The PDK used here is ASAP7 with modified .lib files: the timing, capacitance and power values were changed, while the .lef, .gds and wire RC files are unchanged. All results below are for the modified .lib, and differ from what the original PDK gives.

==> config.mk <==
export PLATFORM = asap7
export DESIGN_NAME = matmul_seq_ctrl
export DESIGN_NICKNAME = d
export VERILOG_FILES = /design/src/rtl/matmul_seq_ctrl.sv
export SDC_FILE = /design/constraint.sdc
export NUM_CORES = 1
export LEC_CHECK = 0
export BC_NLDM_LIB_FILES = /design/modified/asap7sc7p5t_AO_RVT_FF_nldm_211120.lib /design/modified/asap7sc7p5t_INVBUF_RVT_FF_nldm_220122.lib /design/modified/asap7sc7p5t_OA_RVT_FF_nldm_211120.lib /design/modified/asap7sc7p5t_SIMPLE_RVT_FF_nldm_211120.lib /design/modified/asap7sc7p5t_SEQ_RVT_FF_nldm_220123.lib
export BUFFER_PORTS_ARGS = -buffer_cell BUFx2_ASAP7_75t_R
export CORE_MARGIN = 1.2
export CORE_UTILIZATION = 52
export CORNER = BC
export DETAILED_ROUTE_END_ITERATION = 6
export PLACE_DENSITY_LB_ADDON = 0.15
export RECOVER_POWER = 100
export SYNTH_ARGS = -nofsm -noshare
export SYNTH_HDL_FRONTEND = slang
export SYNTH_SLANG_ARGS = --single-unit
==> constraint.sdc <==
# times in ps, capacitances in fF
create_clock -name clk_i -period 140 [get_ports clk_i]
set_input_delay 28 -clock clk_i [delete_from_list [all_inputs] [get_ports clk_i]]
set_output_delay 28 -clock clk_i [all_outputs]
set_load 0.5 [all_outputs]
==> src/rtl/matmul_seq_ctrl.sv <==
// matmul_seq_ctrl: sequences clear, operand feed/skew flush and result drain for one DIMxDIM systolic multiply
module matmul_seq_ctrl #(
    parameter int DIM         = 4,
    parameter int SP_NTARGETS = 4,
    parameter int TGT_W       = (SP_NTARGETS > 1) ? $clog2(SP_NTARGETS) : 1,
    parameter int IDX_W       = (DIM > 1) ? $clog2(DIM) : 1,
    parameter int CNT_W       = $clog2(3*DIM-1)
) (
    input  logic             clk_i,
    input  logic             rst_ni,
    input  logic             start_i,
    input  logic [TGT_W-1:0] sp_target_i,
    input  logic             abort_i,
    output logic             op_rd_en_o,
    output logic [IDX_W-1:0] op_rd_idx_o,
    output logic             pe_clr_o,
    output logic             pe_en_o,
    output logic             res_we_o,
    output logic [IDX_W-1:0] res_row_o,
    output logic [TGT_W-1:0] res_tgt_o,
    output logic             busy_o,
    output logic             done_o,
    output logic             err_o
);
    typedef enum logic [2:0] {IDLE, CLEAR, COMPUTE, WRITE, DONE} state_t;
    state_t           state;
    logic [CNT_W-1:0] cnt;
    logic [IDX_W-1:0] row;
    logic [TGT_W-1:0] tgt;
    logic             err;
    always_ff @(posedge clk_i or negedge rst_ni) begin
        if (!rst_ni) begin
            state <= IDLE;
            cnt   <= '0;
            row   <= '0;
            tgt   <= '0;
            err   <= 1'b0;
        end else begin
            err <= 1'b0;
            if (state == IDLE) begin
                if (start_i && 32'(sp_target_i) < SP_NTARGETS) begin
                    tgt   <= sp_target_i;
                    state <= CLEAR;
                end else if (start_i) begin
                    err <= 1'b1;
                end
            end else if (abort_i) begin
                state <= IDLE;
                cnt   <= '0;
                row   <= '0;
            end else begin
                case (state)
                    CLEAR: state <= COMPUTE;
                    COMPUTE: begin
                        if (cnt == CNT_W'(3*DIM-3)) begin
                            state <= WRITE;
                            cnt   <= '0;
                        end else begin
                            cnt <= cnt + 1'b1;
                        end
                    end
                    WRITE: begin
                        if (row == IDX_W'(DIM-1)) begin
                            state <= DONE;
                            row   <= '0;
                        end else begin
                            row <= row + 1'b1;
                        end
                    end
                    default: state <= IDLE;
                endcase
            end
        end
    end
    assign pe_clr_o    = state == CLEAR;
    assign pe_en_o     = state == COMPUTE;
    assign op_rd_en_o  = state == COMPUTE && 32'(cnt) < DIM;
    assign op_rd_idx_o = op_rd_en_o ? cnt[IDX_W-1:0] : '0;
    assign res_we_o    = state == WRITE;
    assign res_row_o   = row;
    assign res_tgt_o   = tgt;
    assign busy_o      = state != IDLE;
    assign done_o      = state == DONE;
    assign err_o       = err;
endmodule

==> asap7_excerpts/config.mk <==
# Excerpt of asap7/config.mk
# The design's config.mk overrides what is set with ?=.
export DONT_USE_CELLS          = *x1p*_ASAP7* *xp*_ASAP7*
export DONT_USE_CELLS          += SDF* ICG*
export MIN_ROUTING_LAYER       ?= M2
export MIN_CLK_ROUTING_LAYER   ?= M4
export MAX_ROUTING_LAYER       ?= M7
==> asap7_excerpts/tech.lef <==
# Excerpt of asap7/lef/asap7_tech_1x_201209.lef
LAYER M2
  TYPE ROUTING ;
  DIRECTION HORIZONTAL ;
  WIDTH 0.018 ;
  PITCH 0.045 0.036 ;
END M2
LAYER M3
  TYPE ROUTING ;
  DIRECTION VERTICAL ;
  PITCH 0.036 ;
  WIDTH 0.018 ;
END M3
LAYER M4
  TYPE ROUTING ;
  DIRECTION HORIZONTAL ;
  PITCH 0.048 ;
  WIDTH 0.024 ;
END M4
LAYER M5
  TYPE ROUTING ;
  DIRECTION VERTICAL ;
  PITCH 0.048 ;
  WIDTH 0.024 ;
END M5
LAYER M6
  TYPE ROUTING ;
  DIRECTION HORIZONTAL ;
  PITCH 0.064 ;
  WIDTH 0.032 ;
END M6
LAYER M7
  TYPE ROUTING ;
  DIRECTION VERTICAL ;
  PITCH 0.064 ;
  WIDTH 0.032 ;
  TYPE ROUTING ;
  DIRECTION VERTICAL ;
END M7
# Excerpt of asap7/lef/asap7sc7p5t_28_R_1x_220121a.lef
SITE asap7sc7p5t
  CLASS CORE ;
  SIZE 0.054 BY 0.270 ;
END asap7sc7p5t
==> asap7_excerpts/setRC.tcl <==
# Excerpt of asap7/setRC.tcl
# kohm/um and fF/um, for estimates until the routed wires are extracted.
set_layer_rc -layer M2 -resistance 4.62311E-02 -capacitance 1.84542E-01
set_layer_rc -layer M3 -resistance 3.63251E-02 -capacitance 1.53955E-01
set_layer_rc -layer M4 -resistance 2.03083E-02 -capacitance 1.89434E-01
set_layer_rc -layer M5 -resistance 1.93005E-02 -capacitance 1.71593E-01
set_layer_rc -layer M6 -resistance 1.18619E-02 -capacitance 1.76146E-01
set_layer_rc -layer M7 -resistance 1.25311E-02 -capacitance 1.47030E-01
set_wire_rc -signal -resistance 3.23151E-02 -capacitance 1.73323E-01
set_wire_rc -clock -resistance 5.13971E-02 -capacitance 1.44549E-01
==> asap7_excerpts/modified/cells.lib <==
/* modified .lib (not the original values) */
/* Excerpt of the modified library that the flow read. It holds, for a selection of cell families,
   the type with the most total area after synthesis of the first run. It also covers part of the
   worst setup path after synthesis of the first run. Some of that path's arcs have their delay
   table, with only the index points near the path's slews and loads. The other tables are samples,
   cut to their first index points. Units and nominal conditions, the same in each file, are given
   once. Everything else is left out. */
/* /design/modified/asap7sc7p5t_AO_RVT_FF_nldm_211120.lib (modified) */
library (asap7sc7p5t_AO_RVT_FF_nldm_211120) {
  delay_model : table_lookup;
  capacitive_load_unit (1,ff);
  leakage_power_unit : "1pW";
  time_unit : "1ps";
  voltage_unit : "1V";
  nom_voltage : 0.77;
  lu_table_template (delay_template_7x7_x1) {
    variable_1 : input_net_transition;
    variable_2 : total_output_net_capacitance;
  }
  power_lut_template (power_template_7x7_x1) {
    variable_1 : input_transition_time;
    variable_2 : total_output_net_capacitance;
  }
  cell (AO21x1_ASAP7_75t_R) {
    area : 0.08748;
    leakage_power () {
      value : 66.4322;
    }
    pin (Y) {
      direction : output;
      function : "(A1 * A2) + (B)";
      timing () {
        related_pin : "A1";
        timing_sense : positive_unate;
        timing_type : combinational;
        cell_rise (delay_template_7x7_x1) {
          index_1 ("5, 10, 20");
          index_2 ("0.72, 1.44");
          values ( \
            "9.47523, 11.2232", \
            "10.1499, 11.9007", \
            "11.2669, 13.0498" \
          );
        }
      }
      internal_power () {
        related_pin : "B";
        when : "(!A1 * !A2)";
        rise_power (power_template_7x7_x1) {
          index_1 ("5, 10, 20");
          index_2 ("0.72, 1.44");
          values ( \
            "0.0722465, 0.0756453", \
            "0.0687776, 0.0715743", \
            "0.0667464, 0.0692816" \
          );
        }
      }
    }
    pin (A1) {
      direction : input;
      capacitance : 0.589008;
    }
    pin (A2) {
      direction : input;
      capacitance : 0.602464;
    }
    pin (B) {
      direction : input;
      capacitance : 0.60274;
    }
  }
}
/* /design/modified/asap7sc7p5t_INVBUF_RVT_FF_nldm_220122.lib (modified) */
library (asap7sc7p5t_INVBUF_RVT_FF_nldm_211120) {
  lu_table_template (delay_template_7x7_x1) {
    variable_1 : input_net_transition;
    variable_2 : total_output_net_capacitance;
  }
  power_lut_template (power_template_7x7_x1) {
    variable_1 : input_transition_time;
    variable_2 : total_output_net_capacitance;
  }
  cell (BUFx3_ASAP7_75t_R) {
    area : 0.08748;
    leakage_power () {
      value : 62.6232;
    }
    pin (Y) {
      direction : output;
      function : "A";
      timing () {
        related_pin : "A";
        timing_sense : positive_unate;
        timing_type : combinational;
        cell_rise (delay_template_7x7_x1) {
          index_1 ("5, 10");
          index_2 ("1.44, 2.88, 5.76");
          values ( \
            "7.42342, 8.49325, 10.3478", \
            "8.40179, 9.45766, 11.3052" \
          );
        }
      }
    }
    pin (A) {
      direction : input;
      capacitance : 0.589486;
    }
  }
  cell (INVx1_ASAP7_75t_R) {
    area : 0.04374;
    leakage_power () {
      value : 29.0284;
    }
    pin (Y) {
      direction : output;
      function : "!A";
      timing () {
        related_pin : "A";
        timing_sense : negative_unate;
        timing_type : combinational;
        cell_fall (delay_template_7x7_x1) {
          index_1 ("20, 40");
          index_2 ("1.44, 2.88");
          values ( \
            "7.41695, 10.482", \
            "9.50219, 13.6468" \
          );
        }
      }
      internal_power () {
        related_pin : "A";
        rise_power (power_template_7x7_x1) {
          index_1 ("5, 10, 20");
          index_2 ("0.72, 1.44, 2.88");
          values ( \
            "0.151431, 0.15596, 0.159676", \
            "0.145802, 0.148527, 0.151286", \
            "0.147768, 0.148833, 0.149721" \
          );
        }
      }
    }
    pin (A) {
      direction : input;
      capacitance : 0.574321;
    }
  }
}
/* /design/modified/asap7sc7p5t_OA_RVT_FF_nldm_211120.lib (modified) */
library (asap7sc7p5t_OA_RVT_FF_nldm_211120) {
  lu_table_template (delay_template_7x7_x1) {
    variable_1 : input_net_transition;
    variable_2 : total_output_net_capacitance;
  }
  cell (OAI21x1_ASAP7_75t_R) {
    area : 0.11664;
    leakage_power () {
      value : 94.3218;
    }
    pin (Y) {
      direction : output;
      function : "(!A1 * !A2) + (!B)";
      timing () {
        related_pin : "A1";
        timing_sense : negative_unate;
        timing_type : combinational;
        cell_rise (delay_template_7x7_x1) {
          index_1 ("5, 10");
          index_2 ("0.72, 1.44, 2.88");
          values ( \
            "5.26063, 6.58263, 9.14043", \
            "6.29937, 7.60063, 10.1663" \
          );
        }
      }
    }
    pin (A1) {
      direction : input;
      capacitance : 1.12768;
    }
    pin (A2) {
      direction : input;
      capacitance : 0.981817;
    }
    pin (B) {
      direction : input;
      capacitance : 1.25479;
    }
  }
}
/* /design/modified/asap7sc7p5t_SIMPLE_RVT_FF_nldm_211120.lib (modified) */
library (asap7sc7p5t_SIMPLE_RVT_FF_nldm_250407) {
  lu_table_template (delay_template_7x7) {
    variable_1 : input_net_transition;
    variable_2 : total_output_net_capacitance;
  }
  cell (AND2x2_ASAP7_75t_R) {
    area : 0.08748;
    cell_leakage_power : 43.867;
    leakage_power () {
      value : 43.867;
    }
    pin (Y) {
      direction : output;
      function : "(A * B)";
      timing () {
        related_pin : "A";
        timing_sense : positive_unate;
        timing_type : combinational;
        cell_rise (delay_template_7x7) {
          index_1 ("5, 10, 20");
          index_2 ("1.44, 2.88");
          values ( \
            "7.91629, 9.2718", \
            "8.44468, 9.79889", \
            "9.38768, 10.7491" \
          );
        }
      }
    }
    pin (A) {
      direction : input;
      capacitance : 0.441111;
    }
    pin (B) {
      direction : input;
      capacitance : 0.450069;
    }
  }
  cell (NAND2x1_ASAP7_75t_R) {
    area : 0.08748;
    cell_leakage_power : 48.9253;
    leakage_power () {
      value : 48.9253;
    }
    pin (Y) {
      direction : output;
      function : "(!A) + (!B)";
      timing () {
        related_pin : "A";
        timing_sense : negative_unate;
        timing_type : combinational;
        cell_rise (delay_template_7x7) {
          index_1 ("5, 10");
          index_2 ("0.72, 1.44, 2.88");
          values ( \
            "4.18767, 5.26889, 7.37062", \
            "5.07275, 6.16043, 8.27647" \
          );
        }
      }
    }
    pin (A) {
      direction : input;
      capacitance : 1.03582;
    }
    pin (B) {
      direction : input;
      capacitance : 1.03733;
    }
  }
  cell (NOR2x1_ASAP7_75t_R) {
    area : 0.08748;
    cell_leakage_power : 24.7714;
    leakage_power () {
      value : 24.7714;
    }
    pin (Y) {
      direction : output;
      function : "(!A * !B)";
      timing () {
        related_pin : "A";
        timing_sense : negative_unate;
        timing_type : combinational;
        cell_rise (delay_template_7x7) {
          index_1 ("5, 10, 20");
          index_2 ("0.72, 1.44");
          values ( \
            "6.31528, 8.07355", \
            "7.44964, 9.26403", \
            "8.91106, 11.0743" \
          );
        }
      }
    }
    pin (A) {
      direction : input;
      capacitance : 0.871552;
    }
    pin (B) {
      direction : input;
      capacitance : 0.883352;
    }
  }
  cell (OR3x1_ASAP7_75t_R) {
    area : 0.08748;
    cell_leakage_power : 67.7102;
    leakage_power () {
      value : 67.7102;
    }
    pin (Y) {
      direction : output;
      function : "(A) + (B) + (C)";
    }
    pin (A) {
      direction : input;
      capacitance : 0.529493;
    }
    pin (B) {
      direction : input;
      capacitance : 0.496681;
    }
    pin (C) {
      direction : input;
      capacitance : 0.523477;
    }
  }
  cell (OR4x1_ASAP7_75t_R) {
    area : 0.10206;
    pin (Y) {
      direction : output;
      function : "(A) + (B) + (C) + (D)";
      timing () {
        related_pin : "D";
        timing_sense : positive_unate;
        timing_type : combinational;
        cell_fall (delay_template_7x7) {
          index_1 ("5, 10, 20");
          index_2 ("0.72, 1.44");
          values ( \
            "18.3437, 20.4157", \
            "18.9161, 20.9866", \
            "20.0006, 22.0767" \
          );
        }
      }
    }
    pin (A) {
      direction : input;
      capacitance : 0.532113;
    }
    pin (B) {
      direction : input;
      capacitance : 0.497052;
    }
    pin (C) {
      direction : input;
      capacitance : 0.495991;
    }
    pin (D) {
      direction : input;
      capacitance : 0.510659;
    }
  }
  cell (TIEHIx1_ASAP7_75t_R) {
    area : 0.04374;
    cell_leakage_power : 0.778361;
    leakage_power () {
      value : 0.778361;
    }
    pin (H) {
      direction : output;
      function : "1";
    }
  }
  cell (XNOR2x2_ASAP7_75t_R) {
    area : 0.16038;
    cell_leakage_power : 132.754;
    leakage_power () {
      value : 132.754;
    }
    pin (Y) {
      direction : output;
      function : "(A * B) + (!A * !B)";
      timing () {
        related_pin : "A";
        timing_sense : non_unate;
        timing_type : combinational;
        cell_rise (delay_template_7x7) {
          index_1 ("5, 10, 20");
          index_2 ("1.44, 2.88");
          values ( \
            "12.2338, 13.5716", \
            "12.9155, 14.2565", \
            "14.1086, 15.4479" \
          );
        }
      }
    }
    pin (A) {
      direction : input;
      capacitance : 1.02813;
    }
    pin (B) {
      direction : input;
      capacitance : 0.963623;
    }
  }
}
/* /design/modified/asap7sc7p5t_SEQ_RVT_FF_nldm_220123.lib (modified) */
library (asap7sc7p5t_SEQ_RVT_FF_nldm_220123) {
  lu_table_template (delay_template_7x7) {
    variable_1 : input_net_transition;
    variable_2 : total_output_net_capacitance;
  }
  power_lut_template (passive_power_template_7x1) {
    variable_1 : input_transition_time;
  }
  cell (DFFASRHQNx1_ASAP7_75t_R) {
    area : 0.37908;
    leakage_power () {
      value : 114.403;
    }
    pin (QN) {
      direction : output;
      function : "IQN";
      timing () {
        related_pin : "CLK";
        timing_sense : non_unate;
        timing_type : rising_edge;
        cell_rise (delay_template_7x7) {
          index_1 ("5, 10, 20");
          index_2 ("2.88, 5.76, 11.52");
          values ( \
            "45.3793, 54.8637, 70.9975", \
            "46.8767, 56.3592, 72.5292", \
            "49.5303, 59.0157, 75.1796" \
          );
        }
      }
    }
    pin (CLK) {
      direction : input;
      capacitance : 0.493089;
      internal_power () {
        when : "(!D * !RESETN * !SETN * !QN)";
        rise_power (passive_power_template_7x1) {
          index_1 ("5, 10, 20");
          values ( \
            "0.291015, 0.286804, 0.282726" \
          );
        }
      }
    }
    pin (D) {
      direction : input;
      capacitance : 0.61096;
    }
    pin (RESETN) {
      direction : input;
      capacitance : 0.786851;
    }
    pin (SETN) {
      direction : input;
      capacitance : 1.14117;
    }
    ff (IQN,IQNN) {
      clear : "!SETN";
      clocked_on : "CLK";
      next_state : "!D";
      preset : "!RESETN";
    }
  }
}
(results with the modified .lib)
# The excerpt's cells in the synthesized netlist of the first run
# synth_cell_usage
lib_cell,count,total_area_um2
DFFASRHQNx1,11,4.170
AO21x1,7,0.612
INVx1,14,0.612
OR3x1,6,0.525
AND2x2,5,0.437
NAND2x1,5,0.437
NOR2x1,4,0.350
BUFx3,3,0.262
OAI21x1,2,0.233
XNOR2x2,1,0.160
OR4x1,1,0.102
TIEHIx1,1,0.044
types not in the excerpt (13),19,2.012
all cells,79,9.958

# Slew, load and delay along the worst setup path after synthesis of the first run
# Ideal clock, no wire load.
# synth_launch
path_kind,register to register
launch_clk_at_ps,0.0
# synth_path_arcs
lib_cell,pins,edges,input_slew_ps,load_fF,cell_delay_ps,t_out_ps
DFFASRHQNx1,CLK -> QN,rise -> rise,0.0,4.02,47.6,47.6
INVx1,A -> Y,rise -> fall,33.2,2.10,10.5,58.1
OR3x1,A -> Y,fall -> fall,13.0,3.88,21.2,79.4
OR4x1,D -> Y,fall -> fall,17.0,1.00,20.5,99.9
NAND2x1,A -> Y,fall -> rise,8.3,0.61,4.6,104.5
# synth_path_end
arrival_time_ps,104.5
t_required_ps,125.8
setup_slack_ps,21.3

(results with the modified .lib)
==> results of run 1 <==
[per-layer routing]
layer,vias up,track usage [%]
M3,42,10.9
M4,13,2.50
M7,-,0
M2,396,9.92
M6,0,0
M1,295,-
M5,0,2.27
[registers in the layout, indices dropped and copies added (netlist names)]
| signal | flops |
|---|---|
| cnt | 4 |
| state | 3 |
| res_row_o | 2 |
| res_tgt_o | 2 |
[layout make-up]
type                       count  share of cell area, %
timing repair buffer          20                   11.8
tap                           30                   7.02
clock buffer                   4                   2.57
inverter                      14                   4.91
multi-input combinational     47                   36.0
tie                           12                   4.21
sequential                    11                   33.5
[cell usage in the layout, fill, tap and decap left out]
cell type,instances
BUFx2,22
INVx1,14
DFFASRHQNx1,11
TIEHIx1,11
AO21x1,7
NAND2x1,6
OR3x1,6
NOR2x1,5
AND2x2,5
AND3x1,3
AOI21x1,3
AND4x1,2
OR2x2,2
OAI21x1,2
AND5x1,1
XNOR2x2,1
AND3x2,1
OR4x1,1
AO22x2,1
AO21x2,1
TIELOx1,1
BUFx4,1
BUFx3,1
[through the flow]
| step | hold slack [ps] | power [W] | instance area (um2) |
|---|---|---|---|
| after floorplan | 11.4 | 0.000360 | 10.4 |
| after global placement | 30.2 | 0.000412 | 12.2 |
| after detailed placement | 30.2 | 0.000414 | 12.2 |
| after CTS | 2.53 | 0.000499 | 12.6 |
| after global routing | 1.60 | 0.000513 | 12.5 |
| final | 2.16 | 0.000486 | 12.5 |
[logic make-up (layout without fill, tap and decap cells)]
| kind of cell | count (synthesis) | in the layout |
|---|---|---|
| other | 2 | 12 |
| and+or+nand+nor | 32 | 32 |
| DFF | 11 | 11 |
| AOI/OAI and AO/OA | 14 | 14 |
| buffers and inverters | 19 | 38 |
| xor gates and xnor gates | 1 | 1 |
[report_power, final]
part           switching, W  leakage, nW  internal, W
clock             0.0000390       0.0992    0.0000449
sequential        0.0000225        0.698     0.000130
combinational      0.000133         3.09     0.000117
[worst min path at each step]
stage / from / to / slack [ps] / cells after the start
floorplan: rst_ni / cnt[0]$_DFFE_PN0P_ / 11 / 0
global placement: rst_ni / cnt[3]$_DFFE_PN0P_ / 30 / 1
detailed placement: rst_ni / cnt[3]$_DFFE_PN0P_ / 30 / 1
CTS: rst_ni / cnt[3]$_DFFE_PN0P_ / 3 / 1
global route: rst_ni / cnt[3]$_DFFE_PN0P_ / 2 / 1
finish: rst_ni / cnt[0]$_DFFE_PN0P_ / 2 / 1
[repair_timing]
item                                    CTS  global route
endpoints found under the setup margin    1             0
hold buffers                              0             0
setup buffers                             1             0
==> flow_summary.json, run 1 <==
{
  "m2Wirelength_um": 64,
  "arrival_ps": 105,
  "finalCritPeriodShare_pct": 94.7,
  "core_um2": 17.5,
  "yosys.cell_types.count": 25,
  "dp.cells": 133,
  "synth_most_common_cell": "INVx1",
  "dieArea_um2": 45.9,
  "final_nets": 115,
  "cap_violations": 0,
  "grt_pass1_vias": 722,
  "yosys.area.top_type": "DFFASRHQNx1",
  "register_area_um2": 4.17,
  "synth.cell_area_um2": 9.96,
  "ys.flop_type": "DFFASRHQNx1",
  "grt_pass1_wl_um": 296,
  "r2r_start": "state[2]$_DFFE_PN0P_",
  "wl_m4_um": 19,
  "fmax_ghz": 7.54,
  "setup.worst_path.end": "op_rd_idx_o[1]",
  "cts_buffers": 3,
  "ys_seq_area_share_pct": 41.9,
  "pre_cts_ws_ps": 15.7,
  "required_ps": 112,
  "wl_m3_um": 85,
  "synth_compound_area_share_pct": 14.5,
  "slew_headroom_pct": 89.7,
  "gp_congestion": 0.483,
  "synth_comb_area_leader": "simple AND/OR/NAND/NOR gates",
  "r2r_cells": 6,
  "grt_start_max_net_pins": 12,
  "cts_resized": 0,
  "die_y_um": 6.78,
  "crit_buf_inv": 3,
  "ant_nets": 0,
  "synthArstFlopShare_pct": 100,
  "cp_max_fo": 8,
  "start_kind": "flip-flop",
  "yosys-top-cells-count": "INVx1 (14), DFFASRHQNx1 (11), AO21x1 (7), OR3x1 (6)",
  "max_stage_delay_ps": 37,
  "min_period_ps": 133,
  "regToRegEndpoint": "cnt[2]$_DFFE_PN0P_",
  "cp-startpoint": "state[1]$_DFFE_PN0P_",
  "synth_top_area_share_pct": 41.9,
  "status": "complete, no violations",
  "postSynthCellCount": 79,
  "fin_ws_ps": 7.36,
  "drtPass1Iterations": 2,
  "drt_wl_total_um": 176,
  "cts_tree": "done",
  "clkTransAtPathRegs_ps": 10,
  "diodes": 0,
  "cp_slowest_cell": "DFFASRHQNx1",
  "finish.utilization_pct": 71.3,
  "io_buffers": 17,
  "crit_chain": "BUFx3 -> INVx1 -> AND5x1 -> AND2x2 -> BUFx2",
  "clock_skew_ps": 0.889,
  "top_layer": "M5",
  "power.density_nw_per_um2": 39000,
  "hold_viol": 0,
  "final.setup.tns_ps": 0,
  "setup_viol": 0,
  "rows": 15,
  "hp-class": "primary input to async pin",
  "area_growth_pct": 25.2,
  "path_delay_family": "flip-flops",
  "grt-ovfl-total": 0,
  "grt_use_total_pct": 5.23,
  "ioPinCount": 19,
  "path_class": "flip-flop to output port",
  "drt_iter0_drc": 14,
  "rrSetupSlack_ps": 16,
  "vias": 746,
  "hpwlAfterDp_um": 140,
  "endpoint_kind": "output port",
  "layout-drive-gt1-share_pct": 32.4,
  "synth-simple-area-share_pct": 30.2,
  "via_per_inst": 5.41,
  "cts.sinks": 11,
  "synth-seq-cells": 11,
  "worstSkewPairLatency_ps": 18,
  "max_slew.worst_pin.slew_ps": 32.9,
  "ir_drop_uv": 11200,
  "p_leak_nw": 3.88,
  "slew_viol_final": 0,
  "synth_fa_ha_area_share_pct": 0,
  "yosys_warnings": 1,
  "nFillCells": 108,
  "route.detailed.drc": 0,
  "synth_xor_area_share_pct": 1.61,
  "htreeDepth": 1,
  "synthTopCellsByArea": "DFFASRHQNx1 (42%), AO21x1 (6.1%), INVx1 (6.1%)",
  "instances_no_fill": 138,
  "cts.path.max_buffers": 2,
  "fp.dieW_um": 6.78,
  "root_buffer": "BUFx2",
  "wire_per_inst_um": 1.28,
  "multi_input_area_um2": 4.49,
  "critical_path_depth": 5,
  "grt_setup_unrepaired": "false",
  "start_util_pct": 56.9,
  "syn_area_per_cell_um2": 0.126
}
Note: power is estimated with default switching activity, not from simulation.
==> inputs of run 2 (changes only) <==
ABC_AREA = 1   (was default)
CORE_UTILIZATION = 54   (was 52)
(results with the modified .lib)
==> run 2 against run 1 <==
  * Clock power is 2% lower
  * Synthesized cell count is 13% higher
  * Maximum frequency is 1.3% lower
  * Clock skew is 0.052 ps higher
  * Sequential power is 18% higher
  * Largest power group unchanged
  * Largest cell class unchanged
  * First-iteration DRC count is 36% lower
  * Critical endpoint unchanged
  * Highest routed layer unchanged
==> flow_summary.json, run 2 <==
{
  "htreeDepth": 1,
  "register_area_um2": 4.17,
  "root_buffer": "BUFx2",
  "pre_cts_ws_ps": 21.3,
  "grt_start_max_net_pins": 12,
  "synth.cell_area_um2": 11.6,
  "max_slew.worst_pin.slew_ps": 31.4,
  "cts.sinks": 11,
  "cts_hold_buf": 0,
  "status": "complete, no violations",
  "endpoint_kind": "output port",
  "synth_most_common_cell": "NAND2x1",
  "hpwlAfterDp_um": 155,
  "fmax_ghz": 7.44,
  "r2r_start": "state[0]$_DFFE_PN0P_",
  "postSynthCellCount": 89,
  "reg_top3": "cnt (4), state (3)",
  "finalCritPeriodShare_pct": 96.0,
  "arrival_ps": 106,
  "gp_congestion": 0.475,
  "final_nets": 128,
  "grt-ovfl-total": 0,
  "path_class": "flip-flop to output port",
  "mostFrequentLayoutCell": "BUFx2",
  "rrSetupSlack_ps": 21,
  "regMostFlops": "cnt",
  "required_ps": 112,
  "setup_viol": 0,
  "synth-seq-cells": 11,
  "hold_ws_ps": 2.70,
  "ys_seq_area_share_pct": 35.9,
  "wl_m3_um": 78,
  "cts_buffers": 3,
  "grt_pass1_wl_um": 327,
  "ys.flop_type": "DFFASRHQNx1",
  "drt_wl_total_um": 187,
  "finish.utilization_pct": 72.7,
  "diodes": 0,
  "synthArstFlopShare_pct": 100,
  "ir_drop_uv": 14500,
  "power.density_nw_per_um2": 44800,
  "syn_area_per_cell_um2": 0.130,
  "area_growth_pct": 24.2,
  "grt_use_total_pct": 5.12,
  "route.detailed.drc": 0,
  "rows": 16,
  "layout-drive-gt1-share_pct": 35.5,
  "multi_input_area_um2": 6.02,
  "dieArea_um2": 49.5,
  "yosys.area.top_type": "DFFASRHQNx1",
  "hold_viol": 0,
  "via_per_inst": 5.36,
  "mostFrequentLayoutCells": "BUFx2 (22), INVx1 (13), NAND2x1 (13)",
  "start_kind": "flip-flop",
  "grt_setup_unrepaired": "false",
  "cp_max_fo": 5,
  "cap_violations": 0,
  "p_leak_nw": 4.88,
  "slew_headroom_pct": 90.2,
  "cts_tree": "done",
  "clock_skew_ps": 0.941,
  "regToRegEndpoint": "cnt[1]$_DFFE_PN0P_",
  "fp.dieW_um": 7.04,
  "slew_viol_final": 0,
  "power_w": 0.000646,
  "setup.worst_path.end": "op_rd_idx_o[1]",
  "drt_iter0_drc": 9,
  "m2Wirelength_um": 85,
  "die_y_um": 7.04,
  "wire_per_inst_um": 1.22,
  "cts.path.max_buffers": 2,
  "clkTransAtPathRegs_ps": 9,
  "worstSkewPairLatency_ps": 18,
  "nFillCells": 134,
  "fin_ws_ps": 5.55,
  "yosys_warnings": 1,
  "wl_m4_um": 14,
  "io_buffers": 17,
  "cp-startpoint": "state[1]$_DFFE_PN0P_",
  "start_util_pct": 58.5,
  "ant_nets": 0,
  "yosys.cell_types.count": 22,
  "synth_top_area_share_pct": 35.9,
  "min_period_ps": 134,
  "synthTopCellsByArea": "DFFASRHQNx1 (36%), NAND2x1 (9.8%), AND3x1 (7.5%)",
  "drtPass1Iterations": 2,
  "final.setup.tns_ps": 0,
  "r2r_cells": 7,
  "vias": 820,
  "hp-class": "primary input to async pin",
  "ioPinCount": 19,
  "core_um2": 19.8,
  "grt_pass1_vias": 739,
  "yosys-top-cells-count": "NAND2x1 (13), INVx1 (12), DFFASRHQNx1 (11), AND3x1 (10), OAI21x1 (7)",
  "largest_reg_flops": 4
}
[run 2: worst min path at each step]
stage | startpoint | end | slack [ps] | cells past startpoint
after detailed placement | rst_ni | cnt[3]$_DFFE_PN0P_ | 30 | 1
after global routing | rst_ni | cnt[3]$_DFFE_PN0P_ | 2 | 1
after CTS | rst_ni | state[2]$_DFFE_PN0P_ | 2 | 1
final | rst_ni | state[2]$_DFFE_PN0P_ | 3 | 1
after floorplan | rst_ni | cnt[0]$_DFFE_PN0P_ | 11 | 0
after global placement | rst_ni | cnt[2]$_DFFE_PN0P_ | 30 | 1
[run 2: power by group]
group | internal (W) | total [W] | switching (W)
Sequential | 0.000144 | 0.000181 | 0.0000373
Combinational | 0.000163 | 0.000383 | 0.000219
Clock | 0.0000449 | 0.0000825 | 0.0000377
[run 2: kinds of logic after synthesis]
group	Yosys count	synth area share, %
flip-flops	11	35.9
XOR/XNOR	2	2.76
other	2	0.754
buffers and inverters	20	11.6
AND/OR/NAND/NOR	37	33.3
AO/OA/AOI/OAI	17	15.7
[run 2: repair_timing]
action,CTS,global route
resized for setup,0,1
setup endpoints to repair,0,2
setup buffers,0,3
[run 2: per-layer routing]
layer / global-route usage [%] / vias to the layer above / part of all wire, %
M7: 0 / - / 0
M6: 0 / 0 / 0
M5: 3.08 / 0 / 4.8
M4: 2.17 / 10 / 7.5
M3: 8.49 / 38 / 42
M2: 11.8 / 445 / 45
M1: - / 327 / -
[run 2: cell type report]
class | count | share of cell area, %
multi-input cells | 56 | 41.8
flip-flops and latches | 11 | 28.9
repair buffers | 22 | 11.4
well taps | 32 | 6.47
inverters | 16 | 5.56
tie cells | 12 | 3.64
clock buffers | 4 | 2.22
[run 2: critical path, stage by stage (launching register included)]
cell and delay [ps]:
DFFASRHQNx1 46, INVx4 9, NAND2x2 4, INVx4 3, AND3x2 11, AND2x4 7
BUFx2 7
[run 2: metrics by stage]
stage / area, um2 / cells
finish: 14.4 / 153
global route: 14.4 / 153
CTS: 14.2 / 150
detailed placement: 13.9 / 146
global placement: 13.9 / 146
floorplan: 12.0 / 99
==> inputs of run 3 (changes only) <==
==> constraint.sdc (replaced) <==
# times in ps, capacitances in fF
create_clock -name clk_i -period 140 [get_ports clk_i]
set_input_delay 14 -clock clk_i [delete_from_list [all_inputs] [get_ports clk_i]]
set_output_delay 14 -clock clk_i [all_outputs]
set_load 0.5 [all_outputs]
(results with the modified .lib)
==> run 3 against run 2 <==
  * Worst setup slack gained 2.0 ps
  * Maximum frequency up 1.5%
  * Clock skew is 0.57 ps higher
  * Register-to-register slack worse by 3 ps
==> flow_summary.json, run 3 (synthesized netlist as in run 2, its figures left out) <==
{
  "status": "complete, no violations",
  "io_buffers": 17,
  "dieArea_um2": 49.5,
  "max_slew.worst_pin.slew_ps": 41.9,
  "power_w": 0.000627,
  "cp_max_fo": 6,
  "root_buffer": "BUFx2",
  "cts.path.max_buffers": 2,
  "cts_buffers": 3,
  "cts_tree": "done",
  "final_nets": 126,
  "post-cts-setup-buffer-count": 0,
  "die_y_um": 7.04,
  "hpwlAfterDp_um": 152,
  "start_util_pct": 58.5,
  "largest_reg_flops": 4,
  "grt_start_max_net_pins": 12,
  "grt_pass1_vias": 709,
  "route.detailed.drc": 0,
  "cts_resized": 0,
  "endpoint_kind": "output port",
  "hp-class": "primary input to async pin",
  "max_stage_delay_ps": 55,
  "clkTransAtPathRegs_ps": 11,
  "layout-drive-gt1-share_pct": 32.8,
  "diodes": 0,
  "wl_m4_um": 23,
  "wl_m3_um": 76,
  "area_growth_pct": 22.1,
  "ant_nets": 0,
  "grt-ovfl-total": 0,
  "m2Wirelength_um": 78,
  "slew_headroom_pct": 86.9,
  "fp.dieW_um": 7.04,
  "min_period_ps": 132,
  "start_kind": "flip-flop",
  "mostFrequentLayoutCell": "BUFx2",
  "crit_chain": "AND2x4 -> NAND2x2 -> INVx4 -> AND3x1 -> AND2x4 -> BUFx2",
  "p_leak_nw": 4.69,
  "cts_hold_buf": 2,
  "core_um2": 19.8,
  "ioPinCount": 19,
  "drt_wl_total_um": 185,
  "hold_viol": 0,
  "reg_top3": "cnt (4), state (3)",
  "finalCritPeriodShare_pct": 94.6,
  "setup_viol": 0,
  "cp_slowest_cell": "DFFASRHQNx1",
  "grt_setup_unrepaired": "false",
  "path_class": "flip-flop to output port",
  "required_ps": 126,
  "drtPass1Iterations": 4,
  "final.setup.tns_ps": 0,
  "slew_viol_final": 0,
  "regMostFlops": "cnt",
  "hold_ws_ps": 1.33,
  "drt_iter0_drc": 54,
  "rows": 16,
  "htreeDepth": 1,
  "grt_use_total_pct": 4.97,
  "mostFrequentLayoutCells": "BUFx2 (22), NAND2x1 (14), INVx1 (13)",
  "arrival_ps": 119,
  "via_per_inst": 5.26,
  "grt_pass1_wl_um": 306,
  "gp_congestion": 0.487,
  "worstSkewPairLatency_ps": 18,
  "ir_drop_uv": 12300,
  "clock_skew_ps": 1.51,
  "fmax_ghz": 7.55,
  "power.density_nw_per_um2": 44200,
  "cts.sinks": 11,
  "cap_violations": 0,
  "vias": 795,
  "nFillCells": 117,
  "path_common_cell": "AND2x4",
  "path_delay_family": "flip-flops",
  "crit_buf_inv": 2,
  "wire_per_inst_um": 1.23
}
==> run 3: layout make-up <==
class | count | area (um2) | area share (%)
clock buffer | 4 | 0.321 | 2.26
inverter | 16 | 0.802 | 5.66
multi-input combinational | 56 | 5.95 | 42.0
sequential | 11 | 4.17 | 29.4
tap | 32 | 0.933 | 6.58
tie | 12 | 0.525 | 3.70
timing repair buffer | 20 | 1.47 | 10.4
==> run 3: path summary, 6_finish.rpt <==
path                                           from                       end  slack, ps  cells past startpoint
min in group clk_i                   sp_target_i[0]  res_tgt_o[0]$_DFFE_PN0P_          6                      3
max in group asynchronous                    rst_ni  res_row_o[1]$_DFFE_PN0P_        126                      3
setup / recovery               state[2]$_DFFE_PN0P_            op_rd_idx_o[1]          8                      6
hold / removal                               rst_ni        cnt[0]$_DFFE_PN0P_          1                      3
hold reg to reg            res_tgt_o[0]$_DFFE_PN0P_  res_tgt_o[0]$_DFFE_PN0P_         41                      2
setup reg to reg               state[2]$_DFFE_PN0P_        cnt[1]$_DFFE_PN0P_         18                      6
==> run 3: tightest hold or removal path, stage by stage <==
cell,delay [ps]
BUFx2,6
BUFx2,7
BUFx2,14
==> run 3: per-layer routing <==
metal  up-vias  part of all wire (%)  global-route usage [%]
M1         323                     -                       -
M2         409                    42                    11.7
M3          54                    41                    8.10
M4           9                    12                    2.75
M5           0                   3.8                    2.22
M6           0                     0                       0
M7           -                     0                       0
==> run 3: power by group <==
part / total, W / internal [W] / leakage (nW) / switching [W]
registers: 0.000182 / 0.000144 / 0.714 / 0.0000378
clock network: 0.0000835 / 0.0000449 / 0.0992 / 0.0000386
logic: 0.000362 / 0.000149 / 3.88 / 0.000213
==> run 3: metrics by stage <==
stage	std cells	area [um2]	utilization, %	setup WS (ps)
after floorplan	99	12.0	-	23.4
after global placement	145	13.8	69.6	25.7
after detailed placement	145	13.8	69.6	24.0
after CTS	151	14.3	71.9	6.80
after global routing	151	14.2	71.5	3.30
final	151	14.2	71.5	7.50
